**src/rtl/fifo_pkg.sv**
```systemverilog
// Shared types and sizing helpers for the parametrised single-clock FIFO family.
package fifo_pkg;

  typedef enum logic {
    FIFO_STD  = 1'b0,
    FIFO_FWFT = 1'b1
  } read_mode_e;

  // Occupancy needs one extra bit so that a completely full FIFO is representable.
  function automatic int unsigned cnt_width(input int unsigned depth);
    return $clog2(depth) + 1;
  endfunction

endpackage

```
**src/rtl/fifo_mem_2p.sv**
```systemverilog
// Simple dual-port storage: synchronous write port, asynchronous read port.
module fifo_mem_2p #(
  parameter int unsigned DATA_WIDTH = 16,
  parameter int unsigned DEPTH      = 8,
  localparam int unsigned ADDR_W    = $clog2(DEPTH)
) (
  input  logic                  clk,
  input  logic                  we,
  input  logic [ADDR_W-1:0]     waddr,
  input  logic [DATA_WIDTH-1:0] wdata,
  input  logic [ADDR_W-1:0]     raddr,
  output logic [DATA_WIDTH-1:0] rdata
);

  logic [DATA_WIDTH-1:0] mem [DEPTH];

  always_ff @(posedge clk) begin
    if (we) begin
      mem[waddr] <= wdata;
    end
  end

  assign rdata = mem[raddr];

endmodule

```
**src/rtl/sync_fifo_prog.sv**
```systemverilog
// Parametrised single-clock FIFO with standard or first-word-fall-through read,
// programmable almost-full/almost-empty levels and an occupancy count.
module sync_fifo_prog
  import fifo_pkg::*;
#(
  parameter int unsigned  DATA_WIDTH = 16,
  parameter int unsigned  FIFO_DEPTH = 8,
  parameter int unsigned  AF_LEVEL   = FIFO_DEPTH - 1,
  parameter int unsigned  AE_LEVEL   = 1,
  parameter read_mode_e   READ_MODE  = FIFO_STD,
  localparam int unsigned CNT_W      = cnt_width(FIFO_DEPTH)
) (
  input  logic                  clk,
  input  logic                  rst,
  input  logic                  wr_en,
  input  logic                  rd_en,
  input  logic [DATA_WIDTH-1:0] data_in,
  output logic [DATA_WIDTH-1:0] data_out,
  output logic                  data_valid,
  output logic                  wr_ack,
  output logic                  overflow,
  output logic                  underflow,
  output logic                  full,
  output logic                  empty,
  output logic                  almostfull,
  output logic                  almostempty,
  output logic [CNT_W-1:0]      count
);

  localparam int unsigned PTR_W = $clog2(FIFO_DEPTH);
  localparam logic [CNT_W-1:0] FULL_CNT = CNT_W'(FIFO_DEPTH);
  localparam logic [CNT_W-1:0] AF_CNT   = CNT_W'(AF_LEVEL);
  localparam logic [CNT_W-1:0] AE_CNT   = CNT_W'(AE_LEVEL);

  if ((FIFO_DEPTH < 4) || ((FIFO_DEPTH & (FIFO_DEPTH - 1)) != 0)) begin : g_bad_depth
    $fatal(1, "sync_fifo_prog: FIFO_DEPTH must be a power of two and >= 4");
  end
  if (AF_LEVEL > FIFO_DEPTH) begin : g_bad_af
    $fatal(1, "sync_fifo_prog: AF_LEVEL must not exceed FIFO_DEPTH");
  end
  if (AE_LEVEL >= AF_LEVEL) begin : g_bad_ae
    $fatal(1, "sync_fifo_prog: AE_LEVEL must be below AF_LEVEL");
  end

  logic [PTR_W-1:0]      wr_ptr;
  logic [PTR_W-1:0]      rd_ptr;
  logic [DATA_WIDTH-1:0] rdata;
  logic                  wr_go;
  logic                  rd_go;

  assign wr_go = wr_en & ~full;
  assign rd_go = rd_en & ~empty;

  assign full        = (count == FULL_CNT);
  assign empty       = (count == '0);
  assign almostfull  = (count >= AF_CNT);
  assign almostempty = (count != '0) && (count <= AE_CNT);

  // Write enable is masked during reset so a request in the reset cycle leaves memory untouched.
  fifo_mem_2p #(
    .DATA_WIDTH (DATA_WIDTH),
    .DEPTH      (FIFO_DEPTH)
  ) u_mem (
    .clk   (clk),
    .we    (wr_go & ~rst),
    .waddr (wr_ptr),
    .wdata (data_in),
    .raddr (rd_ptr),
    .rdata (rdata)
  );

  always_ff @(posedge clk) begin
    if (rst) begin
      wr_ptr    <= '0;
      rd_ptr    <= '0;
      count     <= '0;
      wr_ack    <= 1'b0;
      overflow  <= 1'b0;
      underflow <= 1'b0;
    end else begin
      if (wr_go) begin
        wr_ptr <= wr_ptr + PTR_W'(1);
      end
      if (rd_go) begin
        rd_ptr <= rd_ptr + PTR_W'(1);
      end
      case ({wr_go, rd_go})
        2'b10:   count <= count + CNT_W'(1);
        2'b01:   count <= count - CNT_W'(1);
        default: count <= count;
      endcase
      wr_ack    <= wr_go;
      overflow  <= wr_en & full;
      underflow <= rd_en & empty;
    end
  end

  if (READ_MODE == FIFO_STD) begin : g_std
    always_ff @(posedge clk) begin
      if (rst) begin
        data_out   <= '0;
        data_valid <= 1'b0;
      end else if (rd_go) begin
        data_out   <= rdata;
        data_valid <= 1'b1;
      end else begin
        data_valid <= 1'b0;
      end
    end
  end else begin : g_fwft
    // Head word is presented directly; masked while empty so reset shows a zero word.
    assign data_out   = empty ? '0 : rdata;
    assign data_valid = ~empty;
  end

endmodule

```
**config.mk**
```make
export PLATFORM = ihp-sg13g2
export DESIGN_NAME = sync_fifo_prog
export DESIGN_NICKNAME = d
export VERILOG_FILES = /design/src/rtl/fifo_pkg.sv /design/src/rtl/fifo_mem_2p.sv /design/src/rtl/sync_fifo_prog.sv
export SDC_FILE = /design/constraint.sdc
export NUM_CORES = 1
export LEC_CHECK = 0
export BUFFER_PORTS_ARGS = -buffer_cell sg13g2_buf_4
export CORE_ASPECT_RATIO = 2
export CORE_MARGIN = 24
export CORE_UTILIZATION = 40
export CTS_CLUSTER_DIAMETER = 80
export CTS_CLUSTER_SIZE = 7
export DETAILED_ROUTE_END_ITERATION = 10
export HOLD_SLACK_MARGIN = 0.03
export PLACE_DENSITY = 0.54
export SLEW_MARGIN = 20
export SYNTH_ARGS = -nofsm -noshare
export SYNTH_HDL_FRONTEND = slang
export SYNTH_SLANG_ARGS = --single-unit
```
**constraint.sdc**
```tcl
create_clock -name clk -period 1.7 [get_ports clk]
set_input_delay 0.085 -clock clk [delete_from_list [all_inputs] [get_ports clk]]
set_output_delay 0.085 -clock clk [all_outputs]
set_load 0.02 [all_outputs]
```
Yosys cells after proc, flatten, opt, wreduce, memory -nomap -nowiden
Memories as Yosys holds them, arrays and structs flattened. A register that Yosys moved wholly into a read port is not among the register bits.
Index checks and enable logic that the tools add are counted.
Storage, ports and cells
  bits in registers: 14
  memory bits (writable): 128
  word-level logic and storage cells: 33
  memories kept: 1
Memory list
  u_mem.mem: depth 8, bits a word 16, read ports 1, clocked after memory_dff 1, wr ports 1, RTL line fifo_mem_2p.sv:15  | logic [DATA_WIDTH-1:0] mem [DEPTH];
Cells by class
  add/subtract/negate cells: 4
  order comparisons: 2
  equal/unequal tests: 3
  muxes and demuxes: 4
  bitwise gates (word level): 8
  reduce and logical (&&, ||, !) cells: 4
Operators with widths (count)
  case mux 4 bit (2 select lines): 1
  adder 3 x 1 -> 3 bit, second input constant: 2
  bitwise AND 1 bit: 5
  adder 4 x 1 -> 4 bit, second input constant: 1
  equality test 4 bit, second input constant: 1
  >= comparator 4 x 3 -> 1 bit, second input constant: 1
  less-or-equal comparator 4 x 1 -> 1 bit, second input constant: 1
  zero test 4 bit: 1
  nonzero test 4 bit: 1
  subtractor 4 x 1 -> 4 bit, second input constant: 1
  two-way mux 1 bit: 3
  NOT 1 bit: 3
  equality test 2 x 1 -> 1 bit, second input constant: 1
  equality test 2 bit, second input constant: 1
  nonzero test 2 bit: 1
  logical AND 1 bit: 1

Logic depth before layout (Yosys ltp)
Gate-level depths: netlist of run 1.
  word-level depth: 6
  depth in mapped cells: 9
  gate-level depth less buffers: 5

By module
From an unflattened synthesis of run 1, not the netlist that was laid out.
Second synthesis, totals
  cells, all modules: 513
  area, all modules: 13673.3 um^2
By module, submodules not included
  fifo_mem_2p: times used 1, cells each 361, area an instance 10888.2 um^2, seq. area each 6270.6 um^2
  sync_fifo_prog: times used 1, cells each 152, area an instance 2785.1 um^2, seq. area each 1469.7 um^2

Worst setup path before layout of run 1
No wires, ideal clock.
  kind: flip-flop to flip-flop
  from: register count[1]
  to: memory u_mem.mem[0][10]
  library setup time: 122 ps
  arrival time: 1100 ps
  slack: 478 ps
  stages on the path, launching flop included: 9
  clock period less this slack: 1222 ps
  cells stage by stage: dfrbpq_1 -> buf_4 -> nor2_1 -> a21o_1 -> buf_4 -> nor4_1 -> buf_4 -> buf_8 -> mux2_1
Between the ends
  cells in the longest elaborated chain, start to end: 6
Ends and longest elaborated chain
  start: declaration: RTL line sync_fifo_prog.sv:27  | output logic [CNT_W-1:0] count
  start signal: assignment: RTL line sync_fifo_prog.sv:88  | 2'b10: count <= count + CNT_W'(1);
  start signal: assignment: RTL line sync_fifo_prog.sv:89  | 2'b01: count <= count - CNT_W'(1);
  start signal: assignment: RTL line sync_fifo_prog.sv:90  | default: count <= count;
  equality test 4 bit: RTL line sync_fifo_prog.sv:54  | assign full = (count == FULL_CNT);
  NOT 1 bit: RTL line sync_fifo_prog.sv:51  | assign wr_go = wr_en & ~full;
  bitwise AND 1 bit: RTL line sync_fifo_prog.sv:51
  bitwise AND 1 bit: RTL line sync_fifo_prog.sv:65  | .we (wr_go & ~rst),
  two-way mux 1 bit: RTL line fifo_mem_2p.sv:18  | if (we) begin
  two-way mux 1 bit (implied by the code): RTL line fifo_mem_2p.sv:19  | mem[waddr] <= wdata;
  end: declaration: RTL line fifo_mem_2p.sv:15
Every way passes these cells.

Final worst setup path of run 1
  from: register count[2]
  to: register data_out[7], read port of u_mem.mem
Between the ends
  cells in the longest elaborated chain, start to end: 3
Ends and longest elaborated chain
  zero test 4 bit: RTL line sync_fifo_prog.sv:55  | assign empty = (count == '0);
  NOT 1 bit: RTL line sync_fifo_prog.sv:52  | assign rd_go = rd_en & ~empty;
  bitwise AND 1 bit: RTL line sync_fifo_prog.sv:52
  end: declaration: RTL line sync_fifo_prog.sv:18  | output logic [DATA_WIDTH-1:0] data_out,
Every way passes these cells.
A chain may end at the register's enable or synchronous reset.

==> impl_metrics.sql, run 1 <==
INSERT INTO impl_metrics (metric_group, metric, value, unit) VALUES
('run_status', 'run_status', 'finished with violations', ''),
('run_status', 'failed_checks', 'fanout limit', ''),
('floorplan', 'die-height', '306', 'µm'),
('sta', 'pins_over_their_fanout_limit', '1', ''),
('floorplan', 'start_util', '40.8', '%'),
('final_layout', 'post_route_cells_drive_above_1_share', '14.8', '%'),
('final_layout', 'final_area', '16800', 'µm²'),
('setup_path', 'startpoint_type', 'flop', ''),
('setup_path', 'crit_type', 'reg2reg', ''),
('setup_path', 'critical_path.most_common_cell', 'sg13g2_buf_1', ''),
('sta', 'finalWorstSetupSlack', '0.236', 'ns'),
('final_layout', 'synth_to_final_area_change', '25.9', '%'),
('placed_design', 'place.detailed.hpwl', '17800', 'µm'),
('final_layout', 'mostFrequentLayoutCells', '158 x sg13g2_dfrbpq_1, 158 x sg13g2_tiehi, 130 x sg13g2_mux2_1', ''),
('clock_network', 'worstSkewPairLatency', '0.37', 'ns'),
('global_routing', 'first_global_vias', '4963', ''),
('pwr', 'static-leakage-power', '1110', 'nW'),
('route', 'routed_wirelength', '23800', 'µm'),
('global_routing', 'grt_usage', '6.22', '%'),
('yosys', 'mappedNetlistArea', '13300', 'µm²'),
('sta', 'final-max-slew-violation-count', '0', ''),
('clock_network', 'clock_tree.root_cell', 'sg13g2_buf_8', ''),
('clock_network', 'cts_tree', 'done', ''),
('sta', 'period_needed', '1.46', 'ns'),
('global_routing', 'grt_util_metal3', '9.27', '%'),
('route', 'routed_wire_length_per_instance', '30.1', 'µm'),
('yosys', 'synthesis.yosys.warnings', '1', ''),
('route', 'drt-initial-drc-count', '191', ''),
('final_layout', 'final_net_count', '811', ''),
('setup_path', 'timing.critical_path.cells', 'buf_1 > or4_1 > and2_1 > buf_4 > buf_1 > o21ai_1 > a21oi_1', ''),
('final_layout', 'num_antenna_cells', '0', ''),
('clock_network', 'cts_inserted_buffers', '49', ''),
('flow_run', 'drv_cap', '0', ''),
('pwr', 'power.ir.vdd_worst', '6.58', 'mV'),
('setup_path', 'setup.worst_path.start', 'count[2]$_SDFFE_PP0P_', ''),
('route', 'firstDrtPassIters', '6', ''),
('setup_path', 'r2r_setup_slack', '0.24', 'ns'),
('placed_design', 'dpl-instance-area', '14900', 'µm²'),
('sta', 'timing.fmax', '0.683', 'GHz'),
('global_routing', 'most_crowded_layer_gr', 'Metal2', ''),
('yosys', 'average_footprint_of_a_synthesized_cell', '25.6', 'µm²'),
('floorplan', 'die_area', '54100', 'µm²'),
('route', 'detail_route.vias_per_cell', '5.72', ''),
('sta', 'min_period_over_period', '86.1', '%'),
('setup_path', 'critical_path_required', '1.94', 'ns'),
('hold_path', 'hold_path.class', 'in2reg', ''),
('setup_path', 'critPathMaxFanout', '8', ''),
('floorplan', 'die_width', '177', 'µm'),
('global_routing', 'grt_start_max_net_pins', '17', ''),
('sta', 'worst_margin_slew', '0.349', 'ns'),
('floorplan', 'num_io_pins', '48', ''),
('floorplan', 'placement_rows', '67', ''),
('sta', 'hold_viol_final', '0', ''),
('clock_network', 'max-clock-path-buffers', '3', ''),
('global_routing', 'antenna_violations_before_repair', '0', ''),
('setup_path', 'reg2reg_depth', '7', ''),
('placed_design', 'port_buffers', '47', ''),
('floorplan', 'count_of_inserted_tapcells', '0', ''),
('clock_network', 'cts_sink_count', '158', ''),
('clock_network', 'cts.clk_slew.worst_paths', '0.03', 'ns'),
('placed_design', 'numPlacedInstances', '720', ''),
('hold_path', 'cells_on_worst_hold_path', '4', ''),
('sta', 'tns', '0', 'ns'),
('setup_path', 'end_kind', 'flop', ''),
('floorplan', 'core_area', '32600', 'µm²'),
('yosys', 'synth_sequential_area_ratio', '58.2', '%'),
('setup_path', 'cp_slowest_cell', 'sg13g2_dfrbpq_1', ''),
('sta', 'final-setup-viol-count', '0', ''),
('placed_design', 'placement.setup.worst_slack', '0.261', 'ns'),
('global_routing', 'grt_remaining_overflow', '0', ''),
('clock_network', 'post-cts-setup-buffers', '0', '');
-- through the flow --
stage / hold slack, ns / util (%) / total power (W)
2_1_floorplan: 0.185 / - / 0.00694
3_3_place_gp: 0.286 / 45.8 / 0.00730
3_5_place_dp: 0.281 / 45.8 / 0.00733
4_1_cts: 0.0363 / 51.4 / 0.0114
5_1_grt: 0.284 / 51.4 / 0.0117
6_report: 0.303 / 51.4 / 0.0113
-- cell usage after synthesis (5+ instances only) --
master | instances | share of area, %
sg13g2_a21oi_1 | 35 | 2.4
sg13g2_buf_1 | 29 | 1.6
sg13g2_buf_2 | 10 | 0.68
sg13g2_buf_4 | 16 | 1.7
sg13g2_buf_8 | 8 | 1.4
sg13g2_dfrbpq_1 | 158 | 58
sg13g2_inv_1 | 7 | 0.29
sg13g2_mux2_1 | 130 | 18
sg13g2_mux4_1 | 32 | 9.2
sg13g2_nand4_1 | 6 | 0.49
sg13g2_nor2_1 | 11 | 0.60
sg13g2_nor2b_1 | 21 | 1.4
sg13g2_nor3_1 | 5 | 0.34
sg13g2_o21ai_1 | 22 | 1.5
-- repair_timing --
item | CTS | global route
endpoints found under the hold margin | 135 | 1
endpoints found under the setup margin | 0 | 0
hold buffers | 19 | 1
-- worst min-delay path by stage --
stage | from | end | slack, ns
finish | rd_en | data_valid$_SDFF_PP0_ | 0.30
global route | rd_en | underflow$_SDFF_PP0_ | 0.28
CTS | rst | rd_ptr[0]$_SDFFE_PP0P_ | 0.04
detailed placement | wr_en | overflow$_SDFF_PP0_ | 0.28
global placement | wr_en | overflow$_SDFF_PP0_ | 0.29
floorplan | wr_en | overflow$_SDFF_PP0_ | 0.18
-- layer usage --
| layer | up-vias | routed length, µm | part of all wire (%) |
|---|---|---|---|
| Metal1 | 2412 | - | - |
| Metal2 | 2075 | 13700 | 58 |
| Metal3 | 40 | 9960 | 42 |
| Metal4 | 0 | 115 | 0.48 |
| Metal5 | - | 0 | 0 |
-- flip-flops by register name, summed over array words and instances (netlist names) --
name / flops
data_valid: 1
count: 4
u_mem.mem: 128
underflow: 1
overflow: 1
data_out: 16
wr_ack: 1
wr_ptr: 3
rd_ptr: 3
-- worst max-delay path: cells and delay by family, from the launching register on --
kind | cells | cell delay [ns]
buf+inv | 3 | 0.53
simple gates | 2 | 0.41
compound gates | 2 | 0.17
flops | 1 | 0.22
-- kinds of logic (layout without fill, tap and decap cells) --
| group | count (synthesis) | count (layout) | synth area share [%] |
|---|---|---|---|
| multiplexers | 162 | 162 | 26.9 |
| flip-flops | 158 | 158 | 58.2 |
| buffers and inverters | 71 | 185 | 5.79 |
| AO/OA/AOI/OAI | 62 | 62 | 4.36 |
| AND/OR/NAND/NOR | 61 | 61 | 4.19 |
| XOR/XNOR | 5 | 5 | 0.545 |
| other | 1 | 158 | 0.0545 |
-- where the power goes --
part / internal (W) / total, W / switching [W]
Clock: 0.00279 / 0.00403 / 0.00124
Combinational: 0.000800 / 0.00131 / 0.000511
Sequential: 0.00578 / 0.00599 / 0.000210
-- layout make-up --
type	count	area, µm²
clock buffer	49	1500
inverter	8	49.0
tie	158	1150
sequential	158	7740
fill	1765	15800
timing repair buffer	126	1520
clock inverter	2	10.9
multi-input combinational	290	4790
(Power assumes the default switching activity.)
==> run 2, diff against run 1 <==
GPL_TIMING_DRIVEN = 0   (was default)
==> run 2 against run 1 <==
  * The run still ends with fanout limit unresolved
  * Combinational power increased by 8%
  * Register-to-register slack got worse by 0.12 ns
  * Core utilization increased by 0.94 points
  * Final cell count increased by 3.0%
  * Worst hold slack got worse by 0.0086 ns
  * Fmax decreased by 7.4%
  * Clock power about the same
  * Via count increased by 5.6%
  * Critical endpoint is now u_mem.mem[1][13]$_DFFE_PP_
  * Highest routed layer unchanged
==> impl_metrics.sql, run 2 (synthesized netlist as in run 1, its figures left out) <==
INSERT INTO impl_metrics (metric_group, metric, value, unit) VALUES
('run_status', 'run_status', 'finished with violations', ''),
('run_status', 'failed_checks', 'fanout limit', ''),
('setup_path', 'crit_type', 'reg2reg', ''),
('final_layout', 'postLayoutCoreUtil', '52.4', '%'),
('pwr', 'static-leakage-power', '1100', 'nW'),
('clock_network', 'cts_tree', 'done', ''),
('placed_design', 'gp_congestion', '0.501', ''),
('sta', 'min_period_over_period', '93.0', '%'),
('sta', 'hold_viol_final', '0', ''),
('route', 'drc', '0', ''),
('pwr', 'power.ir.vdd_worst', '5.97', 'mV'),
('route', 'wl_metal4', '206', 'µm'),
('final_layout', 'reg.largest.list', 'u_mem.mem (128), data_out (16), count (4)', ''),
('global_routing', 'first_global_vias', '5155', ''),
('sta', 'pins_over_their_fanout_limit', '1', ''),
('final_layout', 'top_register', 'u_mem.mem', ''),
('floorplan', 'num_io_pins', '48', ''),
('setup_path', 'critPathMaxFanout', '8', ''),
('setup_path', 'end_kind', 'flop', ''),
('pwr', 'power_switching_share', '17.7', '%'),
('global_routing', 'grt_first_pass_wirelength', '41000', 'µm'),
('clock_network', 'cts_sink_count', '158', ''),
('final_layout', 'synth_to_final_area_change', '28.2', '%'),
('route', 'wl_metal2', '16700', 'µm'),
('route', 'routed_wirelength', '27900', 'µm'),
('placed_design', 'place.detailed.hpwl', '20800', 'µm'),
('final_layout', 'fillers', '1732', ''),
('route', 'uppermost_layer_routed', 'Metal4', ''),
('clock_network', 'clock_tree.root_cell', 'sg13g2_buf_8', ''),
('final_layout', 'largest_register_ffs', '128', ''),
('route', 'drt-initial-drc-count', '170', ''),
('clock_network', 'cts_inserted_buffers', '49', ''),
('final_layout', 'num_antenna_cells', '0', ''),
('floorplan', 'count_of_inserted_tapcells', '0', ''),
('sta', 'setup_skew_after_layout', '0.00789', 'ns'),
('clock_network', 'worstSkewPairLatency', '0.37', 'ns'),
('setup_path', 'critPathArrivalTime', '1.83', 'ns'),
('route', 'vias', '4780', ''),
('floorplan', 'die-height', '306', 'µm'),
('sta', 'rsz_0062_raised_after_global_routing', 'false', ''),
('clock_network', 'max-clock-path-buffers', '3', ''),
('floorplan', 'start_util', '40.8', '%'),
('pwr', 'p_seq_share', '52.3', '%'),
('route', 'wl_metal3', '11000', 'µm'),
('pwr', 'power.density_cell_area', '669', 'nW/µm²'),
('floorplan', 'core_area', '32600', 'µm²'),
('pwr', 'total_power', '0.0114', 'W'),
('flow_run', 'drv_cap', '0', ''),
('final_layout', 'mostFrequentLayoutCells', '158 x sg13g2_dfrbpq_1, 158 x sg13g2_tiehi, 130 x sg13g2_mux2_1', ''),
('sta', 'final-setup-viol-count', '0', ''),
('sta', 'period_needed', '1.58', 'ns'),
('global_routing', 'antenna_violations_before_repair', '0', ''),
('sta', 'worst_margin_slew', '0.348', 'ns'),
('sta', 'timing.slew.headroom', '86.1', '%'),
('sta', 'tns', '0', 'ns'),
('route', 'detail_route.vias_per_cell', '5.87', ''),
('setup_path', 'startpoint_type', 'flop', ''),
('placed_design', 'numPlacedInstances', '733', ''),
('clock_network', 'htreeDepth', '5', ''),
('route', 'detail-route-antenna-nets', '0', ''),
('pwr', 'power.share.combinational', '12.3', '%'),
('global_routing', 'grt_remaining_overflow', '0', ''),
('sta', 'worst_hold_slack', '0.294', 'ns'),
('floorplan', 'die_width', '177', 'µm'),
('setup_path', 'critical_path_required', '1.95', 'ns'),
('floorplan', 'die_area', '54100', 'µm²'),
('route', 'routed_wire_length_per_instance', '34.3', 'µm'),
('pwr', 'power.net_switching', '0.00202', 'W'),
('sta', 'timing.fmax', '0.633', 'GHz'),
('final_layout', 'non_filler_cells_final', '815', ''),
('route', 'firstDrtPassIters', '4', ''),
('global_routing', 'grt_usage', '7.12', '%'),
('pwr', 'power.internal', '0.00939', 'W'),
('sta', 'final-max-slew-violation-count', '0', ''),
('clock_network', 'cts.clk_slew.worst_paths', '0.03', 'ns'),
('global_routing', 'grt_start_max_net_pins', '17', ''),
('placed_design', 'port_buffers', '29', ''),
('final_layout', 'post_route_cells_drive_above_1_share', '16.0', '%'),
('pwr', 'clock_power_share', '35.4', '%'),
('hold_path', 'hold_path.class', 'in2reg', ''),
('final_layout', 'final_net_count', '835', ''),
('floorplan', 'placement_rows', '67', '');
[run 2: cell types whose count changed in the layout (fill, tap and decap cells not counted), sizes merged]
cell / previous run / this run
buf: 155 / 179
[run 2: through the flow]
stage                     worst slack, ns  area (µm²)
after global placement              0.263       14900
after CTS                         0.00752       17000
after detailed placement           -0.213       15100
after global routing               0.0174       17100
after floorplan                     0.478       14400
final                               0.119       17100
[run 2: worst max-delay path, stage by stage, from the launching register on]
cell and delay (ns):
sg13g2_dfrbpq_1 0.18, sg13g2_buf_4 0.10, sg13g2_buf_2 0.11, sg13g2_nor2_1 0.07, sg13g2_a21o_1 0.12, sg13g2_buf_4 0.09
sg13g2_nor4_1 0.17, sg13g2_buf_4 0.18, sg13g2_buf_8 0.09, sg13g2_buf_4 0.15, sg13g2_mux2_1 0.19
[run 2: layout make-up]
class	count	area, µm²	area share [%]
tie	158	1150	6.72
clock buffer	49	1500	8.81
inverter	8	49.0	0.287
sequential	158	7740	45.4
buffer	63	728	4.26
multi-input combinational	290	4790	28.1
timing repair buffer	87	1100	6.43
clock inverter	2	10.9	0.0638
[run 2: per-layer routing]
metal   vias to the layer above  GRT usage (%)
Metal5                        -              0
Metal3                       43           9.92
Metal4                        0              0
Metal1                     2466              -
Metal2                     2271           19.6
[run 2: what timing repair did]
| action | CTS | global route |
|---|---|---|
| gates resized for setup | 13 | 11 |
| setup buffers | 2 | 9 |
| setup endpoints to repair | 74 | 63 |
| hold endpoints to repair | 132 | 0 |
| gates cloned | 0 | 0 |
| hold buffers | 20 | 0 |
[run 2: worst paths after layout]
kind	startpoint	to	slack (ns)	depth (start not counted)
max	count[1]$_SDFFE_PP0P_	u_mem.mem[1][13]$_DFFE_PP_	0.12	10
min	wr_en	overflow$_SDFF_PP0_	0.29	4
max reg2reg	count[1]$_SDFFE_PP0P_	u_mem.mem[1][13]$_DFFE_PP_	0.12	10
min reg2reg	u_mem.mem[1][6]$_DFFE_PP_	u_mem.mem[1][6]$_DFFE_PP_	0.32	1
[run 2: power by group through the flow]
stage          combinational [W]  sequential (W)  clock, W
2_1_floorplan           0.000965         0.00598         0
3_3_place_gp             0.00131         0.00599         0
3_5_place_dp             0.00137         0.00601         0
4_1_cts                  0.00141         0.00597   0.00409
5_1_grt                  0.00152         0.00600   0.00427
6_report                 0.00141         0.00596   0.00404
==> run 3, diff against run 2 <==
CELL_PAD_IN_SITES_DETAIL_PLACEMENT = 0   (was default)
CELL_PAD_IN_SITES_GLOBAL_PLACEMENT = 1   (was default)
PLACE_DENSITY = 0.62   (was 0.54)
==> run 3 against run 2 <==
  * The flow still finishes with violations (fanout limit)
  * Core utilization down 0.061 points
  * Worst hold slack better by 0.0062 ns
  * First-iteration DRC count up 43%
  * Register-to-register slack about the same
  * Clock skew about the same
  * Largest power group unchanged
==> impl_metrics.sql, run 3 (synthesized netlist as in run 1, its figures left out) <==
INSERT INTO impl_metrics (metric_group, metric, value, unit) VALUES
('run_status', 'run_status', 'finished with violations', ''),
('run_status', 'failed_checks', 'fanout limit', ''),
('sta', 'setup_skew_after_layout', '0.00765', 'ns'),
('clock_network', 'cts_inserted_buffers', '49', ''),
('sta', 'timing.fmax', '0.631', 'GHz'),
('floorplan', 'core_area', '32600', 'µm²'),
('setup_path', 'critPathArrivalTime', '1.83', 'ns'),
('global_routing', 'antenna_violations_before_repair', '0', ''),
('final_layout', 'reg.largest.list', 'u_mem.mem (128), data_out (16), count (4)', ''),
('final_layout', 'multiInputGateArea', '4800', 'µm²'),
('floorplan', 'die_area', '54100', 'µm²'),
('route', 'routed_wire_length_per_instance', '34.4', 'µm'),
('placed_design', 'placement.setup.worst_slack', '-0.213', 'ns'),
('placed_design', 'place.detailed.hpwl', '21100', 'µm'),
('global_routing', 'first_global_vias', '5076', ''),
('final_layout', 'fillers', '1759', ''),
('sta', 'tns', '0', 'ns'),
('route', 'detail_route.vias_per_cell', '5.80', ''),
('setup_path', 'critical_path_required', '1.94', 'ns'),
('global_routing', 'grt_start_max_net_pins', '17', ''),
('clock_network', 'max-clock-path-buffers', '3', ''),
('final_layout', 'final_net_count', '831', ''),
('final_layout', 'post_route_cells_drive_above_1_share', '16.0', '%'),
('final_layout', 'top_register', 'u_mem.mem', ''),
('floorplan', 'die_width', '177', 'µm'),
('clock_network', 'worstSkewPairLatency', '0.37', 'ns'),
('clock_network', 'cts_tree', 'done', ''),
('route', 'drt-initial-drc-count', '243', ''),
('final_layout', 'area_of_all_sequential_standard_cells', '7740', 'µm²'),
('final_layout', 'largest_register_ffs', '128', ''),
('floorplan', 'die-height', '306', 'µm'),
('sta', 'finalWorstSetupSlack', '0.116', 'ns'),
('route', 'vias', '4702', ''),
('sta', 'rsz_0062_raised_after_global_routing', 'false', ''),
('clock_network', 'htreeDepth', '5', ''),
('sta', 'worst_margin_slew', '0.372', 'ns'),
('sta', 'pins_over_their_fanout_limit', '1', ''),
('sta', 'final-setup-viol-count', '0', ''),
('clock_network', 'clock_tree.root_cell', 'sg13g2_buf_8', ''),
('clock_network', 'cts_sink_count', '158', ''),
('setup_path', 'critPathMaxFanout', '8', ''),
('global_routing', 'grt_first_pass_wirelength', '41400', 'µm'),
('sta', 'final-max-slew-violation-count', '0', ''),
('sta', 'hold_viol_final', '0', ''),
('placed_design', 'port_buffers', '29', ''),
('pwr', 'power.ir.vdd_worst', '6.35', 'mV'),
('placed_design', 'gp_congestion', '0.507', ''),
('sta', 'period_needed', '1.58', 'ns'),
('floorplan', 'num_io_pins', '48', ''),
('route', 'routed_wirelength', '27900', 'µm'),
('floorplan', 'start_util', '40.8', '%'),
('route', 'detail-route-antenna-nets', '0', ''),
('sta', 'timing.slew.headroom', '85.2', '%'),
('hold_path', 'hold_path.class', 'in2reg', ''),
('global_routing', 'grt_remaining_overflow', '0', ''),
('global_routing', 'grt_usage', '7.25', '%'),
('pwr', 'total_power', '0.0114', 'W'),
('setup_path', 'crit_type', 'reg2reg', ''),
('final_layout', 'mostFrequentLayoutCells', '158 x sg13g2_dfrbpq_1, 158 x sg13g2_tiehi, 130 x sg13g2_mux2_1', ''),
('floorplan', 'count_of_inserted_tapcells', '0', ''),
('clock_network', 'cts.clk_slew.worst_paths', '0.03', 'ns'),
('setup_path', 'end_kind', 'flop', ''),
('final_layout', 'synth_to_final_area_change', '28.1', '%'),
('setup_path', 'startpoint_type', 'flop', ''),
('route', 'firstDrtPassIters', '4', ''),
('sta', 'min_period_over_period', '93.2', '%'),
('route', 'drc', '0', ''),
('pwr', 'power.density_cell_area', '670', 'nW/µm²'),
('pwr', 'static-leakage-power', '1090', 'nW'),
('floorplan', 'placement_rows', '67', ''),
('flow_run', 'drv_cap', '0', ''),
('final_layout', 'num_antenna_cells', '0', '');
-- run 3: cell types whose count changed in the layout (fill, tap and decap cells not counted), sizes merged --
cell | previous run | this run
buf | 179 | 175
-- run 3: through the flow --
step	cells	hold slack (ns)	utilization, %	instance area, µm²
2_1_floorplan	677	0.185	-	14400
3_3_place_gp	706	0.248	45.6	14900
3_5_place_dp	733	0.251	46.2	15100
4_1_cts	805	0.00557	52.1	17000
5_1_grt	811	0.292	52.3	17000
6_report	811	0.300	52.3	17000
-- run 3: final cells by class --
cell class                 instances  area share, %
buffer                            63           4.27
clock buffer                      49           8.82
clock inverter                     2         0.0639
inverter                           8          0.287
multi-input combinational        290           28.2
sequential                       158           45.4
tie                              158           6.73
timing repair buffer              83           6.26
-- run 3: worst paths after layout --
kind                                   start                         end  slack (ns)  cells past startpoint
hold reg to reg   u_mem.mem[5][13]$_DFFE_PP_  u_mem.mem[5][13]$_DFFE_PP_        0.31                      1
hold / removal                         wr_en         overflow$_SDFF_PP0_        0.30                      4
setup reg to reg      rd_ptr[1]$_SDFFE_PP0P_    data_out[7]$_SDFFE_PP0P_        0.12                      7
setup / recovery      rd_ptr[1]$_SDFFE_PP0P_    data_out[7]$_SDFFE_PP0P_        0.12                      7
-- run 3: what timing repair did --
item                                    CTS  global route
setup buffers                             2             5
endpoints found under the hold margin   139             7
endpoints found under the setup margin   75            54
gates resized for setup                  19             5
hold buffers                             19             1
-- run 3: power by group --
part	switching, W	total, W	internal, W
clock network	0.00125	0.00404	0.00279
registers	0.000193	0.00597	0.00578
logic	0.000585	0.00141	0.000823
-- run 3: metal layers --
metal   part of all wire (%)  up-vias  wire length [µm]  GRT usage [%]
Metal1                     -     2456                 -              -
Metal2                    59     2181             16500           20.1
Metal3                    38       65             10700           9.90
Metal4                   2.4        0               661          0.132
Metal5                     0        -                 0              0
-- run 3: critical path: stages (launching register included) --
cell,delay [ns]
sg13g2_dfrbpq_1,0.17
sg13g2_buf_2,0.17
sg13g2_buf_1,0.24
sg13g2_buf_2,0.27
sg13g2_mux4_1,0.19
sg13g2_nor2b_1,0.09
sg13g2_a21oi_1,0.21
sg13g2_a21oi_1,0.11
